File: src/rtl/up_dn_cmd_gen.sv
// Push-button front end for the 5-bit up/down counter: sync, debounce, prioritised strobes.
// Define AUTO_REPEAT_EN to compile in the hold-to-repeat FSM for Up/Down.
module up_dn_cmd_gen #(
  parameter int unsigned DEB_CYCLES    = 4,
  parameter int unsigned REPEAT_DELAY  = 8,
  parameter int unsigned REPEAT_PERIOD = 4
) (
  input  logic       CLK,
  input  logic       RST,
  input  logic       BTN_UP,
  input  logic       BTN_DN,
  input  logic       BTN_LOAD,
  input  logic [4:0] SW_IN,
  output logic [4:0] IN,
  output logic       Load,
  output logic       Up,
  output logic       Down
);

  localparam int unsigned CntW = $clog2(DEB_CYCLES);
  localparam logic [CntW-1:0] CntLast = CntW'(DEB_CYCLES - 2);

  if (DEB_CYCLES < 2 || REPEAT_PERIOD < 2 || REPEAT_DELAY < 1) begin : gen_param_check
    $error("up_dn_cmd_gen: illegal parameter value");
  end

  // Button vector order: [0] up, [1] down, [2] load.
  logic [2:0]      btn_meta_q, s_btn_q;
  logic [4:0]      sw_meta_q, s_sw_q;
  logic [2:0]      stable_q, stable_d;
  logic [CntW-1:0] deb_cnt_q [3];
  logic [CntW-1:0] deb_cnt_d [3];
  logic [2:0]      press;
  logic            press_up, press_dn, press_ld;
  logic            up_d, dn_d, ld_d;

  // Flip on the edge where the counter would reach DEB_CYCLES-1; the press strobe
  // is registered on that same edge.
  always_comb begin
    stable_d = stable_q;
    press    = '0;
    for (int i = 0; i < 3; i++) begin
      deb_cnt_d[i] = '0;
      if (s_btn_q[i] != stable_q[i]) begin
        if (deb_cnt_q[i] == CntLast) begin
          stable_d[i] = s_btn_q[i];
          press[i]    = s_btn_q[i];
        end else begin
          deb_cnt_d[i] = deb_cnt_q[i] + 1'b1;
        end
      end
    end
  end

  assign press_ld = press[2];
  assign press_dn = press[1] & ~press[2];
  assign press_up = press[0] & ~press[1] & ~press[2];

`ifdef AUTO_REPEAT_EN
  localparam int unsigned TmrMax = (REPEAT_DELAY > REPEAT_PERIOD) ? REPEAT_DELAY : REPEAT_PERIOD;
  localparam int unsigned TmrW   = $clog2(TmrMax);

  typedef enum logic [1:0] {StIdle, StHoldWait, StRepeat} rpt_state_e;

  rpt_state_e      state_q, state_d;
  logic [TmrW-1:0] tmr_q, tmr_d;
  logic            dir_q, dir_d;  // 1: down
  logic            held, opp_press, rpt_up, rpt_dn;

  // Use the post-edge debounced level so a button released this edge cannot repeat.
  assign held      = dir_q ? stable_d[1] : stable_d[0];
  assign opp_press = dir_q ? press[0] : press[1];

  always_comb begin
    state_d = state_q;
    tmr_d   = tmr_q + 1'b1;
    dir_d   = dir_q;
    rpt_up  = 1'b0;
    rpt_dn  = 1'b0;
    unique case (state_q)
      StIdle: begin
        tmr_d = '0;
        if (press_up || press_dn) begin
          state_d = StHoldWait;
          dir_d   = press_dn;
        end
      end
      StHoldWait: begin
        if (press_ld || opp_press || !held) begin
          state_d = StIdle;
        end else if (tmr_q == TmrW'(REPEAT_DELAY - 1)) begin
          state_d = StRepeat;
          tmr_d   = '0;
          rpt_up  = ~dir_q;
          rpt_dn  = dir_q;
        end
      end
      StRepeat: begin
        if (press_ld || opp_press || !held) begin
          state_d = StIdle;
        end else if (tmr_q == TmrW'(REPEAT_PERIOD - 1)) begin
          tmr_d  = '0;
          rpt_up = ~dir_q;
          rpt_dn = dir_q;
        end
      end
      default: state_d = StIdle;
    endcase
  end

  always_ff @(posedge CLK or negedge RST) begin
    if (!RST) begin
      state_q <= StIdle;
      tmr_q   <= '0;
      dir_q   <= 1'b0;
    end else begin
      state_q <= state_d;
      tmr_q   <= tmr_d;
      dir_q   <= dir_d;
    end
  end

  // Repeats only fire with no Load or opposite press this edge, so they never collide.
  assign up_d = press_up | rpt_up;
  assign dn_d = press_dn | rpt_dn;
`else
  assign up_d = press_up;
  assign dn_d = press_dn;
`endif

  assign ld_d = press_ld;

  always_ff @(posedge CLK or negedge RST) begin
    if (!RST) begin
      btn_meta_q <= '0;
      s_btn_q    <= '0;
      sw_meta_q  <= '0;
      s_sw_q     <= '0;
      stable_q   <= '0;
      for (int i = 0; i < 3; i++) deb_cnt_q[i] <= '0;
      Load       <= 1'b0;
      Up         <= 1'b0;
      Down       <= 1'b0;
      IN         <= '0;
    end else begin
      btn_meta_q <= {BTN_LOAD, BTN_DN, BTN_UP};
      s_btn_q    <= btn_meta_q;
      sw_meta_q  <= SW_IN;
      s_sw_q     <= sw_meta_q;
      stable_q   <= stable_d;
      for (int i = 0; i < 3; i++) deb_cnt_q[i] <= deb_cnt_d[i];
      Load       <= ld_d;
      Up         <= up_d;
      Down       <= dn_d;
      if (ld_d) IN <= s_sw_q;
    end
  end

endmodule

File: config.mk
export PLATFORM = ihp-sg13g2
export DESIGN_NAME = up_dn_cmd_gen
export DESIGN_NICKNAME = d
export VERILOG_FILES = /design/src/rtl/up_dn_cmd_gen.sv
export SDC_FILE = /design/constraint.sdc
export NUM_CORES = 1
export LEC_CHECK = 0
export BUFFER_PORTS_ARGS = -buffer_cell sg13g2_buf_2
export CAP_MARGIN = 30
export CORE_MARGIN = 35
export CORE_UTILIZATION = 45
export DETAILED_ROUTE_END_ITERATION = 8
export GPL_TIMING_DRIVEN = 0
export PLACE_DENSITY = 0.74
export SYNTH_ARGS = -nofsm -noshare
export SYNTH_HDL_FRONTEND = slang
export SYNTH_SLANG_ARGS = --single-unit
File: constraint.sdc
create_clock -name CLK -period 1.68 [get_ports CLK]
set_input_delay 0.168 -clock CLK [delete_from_list [all_inputs] [get_ports CLK]]
set_output_delay 0.168 -clock CLK [all_outputs]
set_load 0.01 [all_outputs]
==> out/metrics.cfg, run 1 <==
[floorplan]
die_w_um = 137
dieHeight_um = 137
coreArea_mm2 = 0.00401
taps = 0
ios = 18
initial_utilization_pct = 49.8
row_count = 16
die_area_mm2 = 0.0187

[critical_path]
worst_r2r_path_depth = 4
cp-end-kind = asynchronous set/reset pin
cp-start-kind = input pin
critPathKind = in -> async
required_ns = 1.73
critPathMaxFanout = 8
crit_arrival_ns = 0.84

[sta]
relSlewSlack_pct = 91.3
skew_ns = 0.00787
hold_slack_ns = 0.193
tightestPinTransition_ns = 0.217
setup_tns_ns = 0
finalCritPeriodShare_pct = 47.3
setup_viol = 0
drv_fanout = 0
fin_crit_ns = 0.794
setup_ws_ns = 0.886
rsz0062_at_grt = no
clock.fmax_mhz = 1260
slew_viol_final = 0
final_hold_viol_count = 0

[grt]
grt_pass1_wl_um = 3900
first_global_vias = 614
grt.total_usage_pct = 2.14
antenna_found_initial = 0
overflow = 0
grt_max_degree = 9

[yosys]
synth_area_per_cell_um2 = 29.8
synth.distinct_cells = 13
synth-seq-cells = 33
ys_seq_area_share_pct = 81.1
synth_area_mm2 = 0.00199
syn-instance-count = 67
synth_warnings = 1
syn_nets = 77

[layout]
regArea_mm2 = 0.00162
fillCellCount = 203
syn2layout_area_growth_pct = 22.1
multiInputGateArea_um2 = 321
finalCoreUtilization_pct = 60.8
drive_gt1_share_pct = 24.8
antenna-diode-count = 0
layout.nets = 118

[clocking]
cts_setup_buffers = 0
cts_buffers = 9
cts_buffer_depth = 2
clk_pin_slew_worst_paths_ns = 0.06
cts_tree = built
htreeDepth = 3
cts_root_buf = buf_2
cts.sinks = 33
insertion_delay_ns = 0.23

[power_and_ir_drop]
share_comb_of_total_power_pct = 13.1
ir_drop_v = 0.00573
p_leak_uw = 0.113
switching_power_uw = 335
power_density_mw_per_mm2 = 773
clkPwrFrac_pct = 15.6
intPower_uw = 1550
switching_share_pct = 17.8
seqPwrFrac_pct = 71.3

[hold_path]
hold_path.class = reg -> reg
min_path_cells = 0

[placement]
numPortBuffers = 17
gp_congestion = 0.496
hpwl_um = 1870
dp_slack_ns = 0.621

[detailed_routing]
ant_nets = 0
drt_iter0_markers = 14
wl_um = 2570
via_count = 586
vias_per_cell = 5.19
drc = 0
wire_per_inst_um = 22.8
first_pass_iters = 3

[flow_run]
maxCapViolations = 0

[status]
status = complete, no violations

-- kinds of logic after synthesis --
| group | Yosys count | share of synthesized area, % |
|---|---|---|
| buf+inv | 7 | 2.82 |
| compound gates | 2 | 0.910 |
| flops | 33 | 81.1 |
| simple gates | 16 | 7.55 |
| xor+xnor | 3 | 2.18 |
| mux | 6 | 5.46 |
-- metrics by stage --
step                      area (um^2)  std cells  power (uW)
after floorplan                  1990         67        1500
after global placement           2150         84        1590
after detailed placement         2180         89        1600
after CTS                        2300        105        1890
after global routing             2430        113        1970
final                            2430        113        1880
-- power groups by stage --
stage,combinational (uW),sequential [uW],clock [uW]
2_1_floorplan,136,1360,0
3_3_place_gp,234,1350,0
3_5_place_dp,244,1360,0
4_1_cts,247,1350,301
5_1_grt,282,1360,331
6_report,247,1340,293
-- what timing repair did --
item / in CTS / in global routing
gates resized for setup: 0 / 0
hold buffers: 0 / 8
endpoints found under the hold margin: 0 / 8
-- placed cells by master, fill, tap and decap left out --
| cell | Yosys | final |
|---|---|---|
| buf_1 | 0 | 5 |
| dlygate4sd3_1 | 0 | 8 |
| mux2_1 | 6 | 6 |
| nor4_1 | 1 | 1 |
| buf_8 | 1 | 1 |
| nand2b_2 | 1 | 1 |
| xnor2_1 | 3 | 3 |
| nand2b_1 | 2 | 2 |
| o21ai_1 | 2 | 2 |
| and2_1 | 1 | 1 |
| inv_1 | 6 | 13 |
| buf_2 | 0 | 26 |
| nand2_1 | 3 | 3 |
| nor3_1 | 7 | 7 |
| or3_1 | 1 | 1 |
| dfrbpq_1 | 33 | 33 |
-- final timing paths --
| check | from | endpoint | slack [ns] |
|---|---|---|---|
| setup reg to reg | deb_cnt_q[0]$_DFF_PN0_ | IN[2]$_DFFE_PN0P_ | 0.89 |
| hold / removal | sw_meta_q[0]$_DFF_PN0_ | s_sw_q[0]$_DFF_PN0_ | 0.19 |
| setup / recovery | RST | Load$_DFF_PN0_ | 0.89 |
| min in group asynchronous | RST | stable_q[0]$_DFFE_PN0P_ | 0.26 |
| hold reg to reg | sw_meta_q[0]$_DFF_PN0_ | s_sw_q[0]$_DFF_PN0_ | 0.19 |
| max in group CLK | deb_cnt_q[0]$_DFF_PN0_ | IN[2]$_DFFE_PN0P_ | 0.89 |
-- layer usage --
metal	track usage (%)	wire length [um]	vias to the layer above
Metal5	0	0	-
Metal4	0	4	0
Metal3	3.72	1320	2
Metal2	4.95	1250	253
Metal1	-	-	331
-- flip-flops by register name, summed over array words and instances, names as in the netlist --
| signal | flops |
|---|---|
| IN | 5 |
| s_sw_q | 5 |
| Load | 1 |
| Down | 1 |
| btn_meta_q | 3 |
| sw_meta_q | 5 |
| s_btn_q | 3 |
| stable_q | 3 |
| Up | 1 |
| deb_cnt_q | 6 |
-- cell usage after synthesis --
| cell type | number | area share, % |
|---|---|---|
| nand2b_1 | 2 | 0.91 |
| buf_8 | 1 | 1.2 |
| mux2_1 | 6 | 5.5 |
| or3_1 | 1 | 0.64 |
| dfrbpq_1 | 33 | 81 |
| xnor2_1 | 3 | 2.2 |
| inv_1 | 6 | 1.6 |
| and2_1 | 1 | 0.45 |
| nand2_1 | 3 | 1.1 |
| nor4_1 | 1 | 0.55 |
| nand2b_2 | 1 | 0.73 |
| nor3_1 | 7 | 3.2 |
| o21ai_1 | 2 | 0.91 |
-- worst max-delay path, cell delays in order --
cell and delay, ns:
buf_2 0.05, buf_1 0.14, buf_1 0.23, buf_1 0.26
-- cell type report --
cell class,instances,share of cell area (%)
multi-input combinational,27,13.2
clock inverter,7,1.56
timing repair buffer,30,13.2
buffer,1,0.969
sequential,33,66.4
inverter,6,1.34
clock buffer,9,3.35
(Power assumes the default switching activity.)
==> inputs of run 2 (changes only) <==
==> constraint.sdc (replaced) <==
create_clock -name CLK -period 0.82 [get_ports CLK]
set_input_delay 0.082 -clock CLK [delete_from_list [all_inputs] [get_ports CLK]]
set_output_delay 0.082 -clock CLK [all_outputs]
set_load 0.01 [all_outputs]
==> out/metrics.cfg, run 2 (synthesis results as in run 1) <==
[grt]
first_global_vias = 625
grt_pass1_wl_um = 3970
antenna_found_initial = 0
overflow = 0
grt.total_usage_pct = 2.15
grt_max_degree = 9

[layout]
multiInputGateArea_um2 = 321
layout_commonest_cell = dfrbpq_1
fillCellCount = 200
layout.nets = 119
regArea_mm2 = 0.00162
drive_gt1_share_pct = 25.4
antenna-diode-count = 0
syn2layout_area_growth_pct = 22.6
final_cell_mix = dfrbpq_1, buf_2, inv_1
top_register = deb_cnt_q
finalNonFillerCells = 114
largest_reg_flops = 6

[critical_path]
reg2reg_from = deb_cnt_q[0]$_DFF_PN0_
critPathMaxFanout = 7
required_ns = 0.94
path_cells = nand2b_2, or3_1, buf_8, mux2_1
cp-end-kind = flop
critPathBufInv = 1
cp_slowest_cell = dfrbpq_2
crit_arrival_ns = 0.91
critPathKind = reg -> reg
slowest_delay_ns = 0.20
path_delay_family = simple AND/OR/NAND/NOR gates
cp-start-kind = flop
startpoint = deb_cnt_q[0]$_DFF_PN0_

[detailed_routing]
via_count = 587
ant_nets = 0
drt_iter0_markers = 14
wire_per_inst_um = 22.7
wl_um = 2580
vias_per_cell = 5.15
drc = 0
first_pass_iters = 3

[floorplan]
dieHeight_um = 137
ios = 18
taps = 0
die_w_um = 137
die_area_mm2 = 0.0187
row_count = 16
coreArea_mm2 = 0.00401
initial_utilization_pct = 49.8

[power_and_ir_drop]
p_leak_uw = 0.113
power.total_uw = 3870
power_density_mw_per_mm2 = 1580
ir_drop_v = 0.0117

[sta]
slew_viol_final = 0
skew_ns = 0.00681
final_hold_viol_count = 0
drv_fanout = 0
fin_crit_ns = 0.795
finalCritPeriodShare_pct = 97.0
rsz0062_at_grt = yes
hold_slack_ns = 0.174
relSlewSlack_pct = 91.3
setup_ws_ns = 0.0248
clock.fmax_mhz = 1260
setup_viol = 0
tightestPinTransition_ns = 0.217

[status]
status = complete, no violations

[clocking]
htreeDepth = 3
cts_tree = built
cts.sinks = 33
insertion_delay_ns = 0.23
cts_buffers = 9
cts_buffer_depth = 2
clk_pin_slew_worst_paths_ns = 0.06
cts_root_buf = buf_2

[placement]
numPortBuffers = 17
hpwl_um = 1870
dp.cells = 89
gp_congestion = 0.496
dp_slack_ns = -0.153

[hold_path]
hold_path.class = in -> async

[flow_run]
maxCapViolations = 0

run 2: cell count changes in the layout (fill, tap and decap cells not counted), sizes merged:
cell	previous run	this run
buf	32	33
run 2: power by group:
part / internal (uW) / switching, uW
Combinational: 306 / 206
Sequential: 2630 / 123
Clock: 241 / 359
Total: 3180 / 689
run 2: cell type report:
| cell class | count | share of cell area, % |
|---|---|---|
| clock inverters | 7 | 1.56 |
| repair buffers | 31 | 13.4 |
| inverters | 6 | 1.34 |
| multi-input cells | 27 | 13.1 |
| plain buffers | 1 | 0.965 |
| flip-flops and latches | 33 | 66.2 |
| clock buffers | 9 | 3.34 |
run 2: timing repair:
item | CTS | global route
hold buffers | 8 | 0
resized for setup | 0 | 1
hold endpoints to repair | 8 | 0
setup buffers | 0 | 1
setup endpoints to repair | 0 | 6
run 2: worst paths after layout:
kind / to / slack (ns) / cells after the start
hold / removal: stable_q[0]$_DFFE_PN0P_ / 0.17 / 2
hold reg to reg: s_sw_q[0]$_DFF_PN0_ / 0.19 / 0
setup / recovery: IN[2]$_DFFE_PN0P_ / 0.02 / 4
max in group asynchronous: Load$_DFF_PN0_ / 0.11 / 4
setup reg to reg: IN[2]$_DFFE_PN0P_ / 0.02 / 4
min in group CLK: s_sw_q[0]$_DFF_PN0_ / 0.19 / 0
run 2: metrics by stage:
| stage | setup TNS (ns) | cell area [um^2] | util, % |
|---|---|---|---|
| after floorplan | 0 | 1990 | - |
| after global placement | 0 | 2150 | 53.6 |
| after detailed placement | -2.30 | 2180 | 54.5 |
| after CTS | 0 | 2430 | 60.8 |
| after global routing | -0.0450 | 2440 | 61.0 |
| final | 0 | 2440 | 61.0 |
run 2: routing by layer:
| metal | vias to the layer above | GRT usage (%) | wire length [um] |
|---|---|---|---|
| Metal1 | 332 | - | - |
| Metal3 | 2 | 3.62 | 1330 |
| Metal4 | 0 | 0 | 4 |
| Metal2 | 253 | 5.12 | 1250 |
| Metal5 | - | 0 | 0 |
==> inputs of run 3 (changes only) <==
--- a/config.mk
+++ b/config.mk
@@ -7,11 +7,13 @@
 export LEC_CHECK = 0
 export BUFFER_PORTS_ARGS = -buffer_cell sg13g2_buf_2
 export CAP_MARGIN = 30
+export CELL_PAD_IN_SITES_DETAIL_PLACEMENT = 0
+export CELL_PAD_IN_SITES_GLOBAL_PLACEMENT = 1
 export CORE_MARGIN = 35
 export CORE_UTILIZATION = 45
 export DETAILED_ROUTE_END_ITERATION = 8
 export GPL_TIMING_DRIVEN = 0
-export PLACE_DENSITY = 0.74
+export PLACE_DENSITY = 0.83
 export SYNTH_ARGS = -nofsm -noshare
 export SYNTH_HDL_FRONTEND = slang
 export SYNTH_SLANG_ARGS = --single-unit
==> out/metrics.cfg, run 3 (synthesis results as in run 1) <==
[clocking]
insertion_delay_ns = 0.22
cts_tree = built
cts_root_buf = buf_2
cts.sinks = 33
clk_pin_slew_worst_paths_ns = 0.05
cts_buffers = 9
cts_buffer_depth = 2
htreeDepth = 3

[sta]
relSlewSlack_pct = 91.2
slew_viol_final = 0
rsz0062_at_grt = yes
tightestPinTransition_ns = 0.220
fin_crit_ns = 0.801
drv_fanout = 0
finalCritPeriodShare_pct = 97.7
clock.fmax_mhz = 1250
skew_ns = 0.00356
final_hold_viol_count = 0
setup_viol = 0

[layout]
layout.nets = 122
drive_gt1_share_pct = 25.6
layout_commonest_cell = dfrbpq_1
final_cell_mix = dfrbpq_1, buf_2, inv_1
finalNonFillerCells = 117
fillCellCount = 198
multiInputGateArea_um2 = 332
fin_area_mm2 = 0.00248
largest_reg_flops = 6
top_register = deb_cnt_q
regArea_mm2 = 0.00162
syn2layout_area_growth_pct = 24.2
finalCoreUtilization_pct = 61.8
antenna-diode-count = 0

[detailed_routing]
drc = 0
first_pass_iters = 4
via_count = 607
wl_um = 2650
wire_per_inst_um = 22.6
ant_nets = 0
vias_per_cell = 5.19
drt_iter0_markers = 19
dr_wl_metal4_um = 17
metal2_length_um = 1320
wl_metal3_um = 1320

[placement]
postPlaceCellArea_mm2 = 0.00218
numPortBuffers = 17
dp.cells = 89
hpwl_um = 1960
gp_congestion = 0.491

[critical_path]
regToRegEndpoint = IN[4]$_DFFE_PN0P_
cp_slowest_cell = dfrbpq_2
worst-path-stages = 4
crit_arrival_ns = 0.91
critPathBufInv = 1
path_delay_family = simple AND/OR/NAND/NOR gates
cp-start-kind = flop
path_cells = nand2b_2, or3_1, buf_8, mux2_1
reg2reg_from = deb_cnt_q[0]$_DFF_PN0_
cp-end-kind = flop
critPathMaxFanout = 7
r2r_setup_slack_ns = 0.02
endpoint = IN[4]$_DFFE_PN0P_
startpoint = deb_cnt_q[0]$_DFF_PN0_
critPathKind = reg -> reg
worst_r2r_path_depth = 4
required_ns = 0.93
slowest_delay_ns = 0.20

[flow_run]
maxCapViolations = 0

[floorplan]
initial_utilization_pct = 49.8
die_area_mm2 = 0.0187
taps = 0
row_count = 16
coreArea_mm2 = 0.00401
ios = 18
dieHeight_um = 137
die_w_um = 137

[power_and_ir_drop]
ir_drop_v = 0.00693
p_leak_uw = 0.111
power_density_mw_per_mm2 = 1570
power.total_uw = 3900

[status]
status = complete, no violations

[grt]
overflow = 0
grt.total_usage_pct = 2.11
antenna_found_initial = 0
grt_max_degree = 9
first_global_vias = 660
grt_pass1_wl_um = 4050

[hold_path]
hold_path.class = in -> async

==> run 3: cell types whose count changed in the layout (fill, tap and decap cells not counted), sizes merged <==
| cell | delta |
|---|---|
| buf | +3 |
==> run 3: repair_timing <==
action | 4_1_cts | 5_1_grt
hold buffers | 8 | 0
setup endpoints to repair | 0 | 6
hold endpoints to repair | 8 | 0
setup buffers | 0 | 4
resized for setup | 0 | 2
==> run 3: routing by layer <==
metal	up-vias	part of all wire [%]	track usage, %
Metal5	-	0	0
Metal4	0	0.64	0
Metal3	2	50	3.56
Metal1	340	-	-
Metal2	265	50	5.02
==> run 3: worst min path at each step <==
stage                              endpoint  cells past startpoint  slack, ns      from
finish               deb_cnt_q[4]$_DFF_PN0_                      2       0.19       RST
CTS                  deb_cnt_q[4]$_DFF_PN0_                      2       0.18       RST
global route         deb_cnt_q[4]$_DFF_PN0_                      2       0.17       RST
global placement    btn_meta_q[1]$_DFF_PN0_                      1       0.17    BTN_DN
detailed placement  btn_meta_q[2]$_DFF_PN0_                      1       0.17  BTN_LOAD
floorplan           btn_meta_q[0]$_DFF_PN0_                      0       0.11    BTN_UP
==> run 3: per-stage QoR <==
stage,worst slack (ns),hold WS (ns),TNS [ns]
finish,0.0186,0.186,0
global placement,0.0534,0.173,0
detailed placement,0.0337,0.173,0
CTS,0.0130,0.179,0
global route,-0.0126,0.169,-0.0217
floorplan,0.0741,0.114,0
==> run 3: power breakdown <==
| part | internal [uW] | switching [uW] |
|---|---|---|
| Sequential | 2630 | 126 |
| Combinational | 322 | 224 |
| Clock | 241 | 352 |
| Total | 3190 | 702 |
==> run 3: cell type report <==
class | count | area share (%)
flip-flops and latches | 33 | 65.3
plain buffers | 1 | 0.952
multi-input cells | 27 | 13.4
clock buffers | 9 | 3.30
inverters | 6 | 1.32
repair buffers | 34 | 14.1
clock inverters | 7 | 1.54
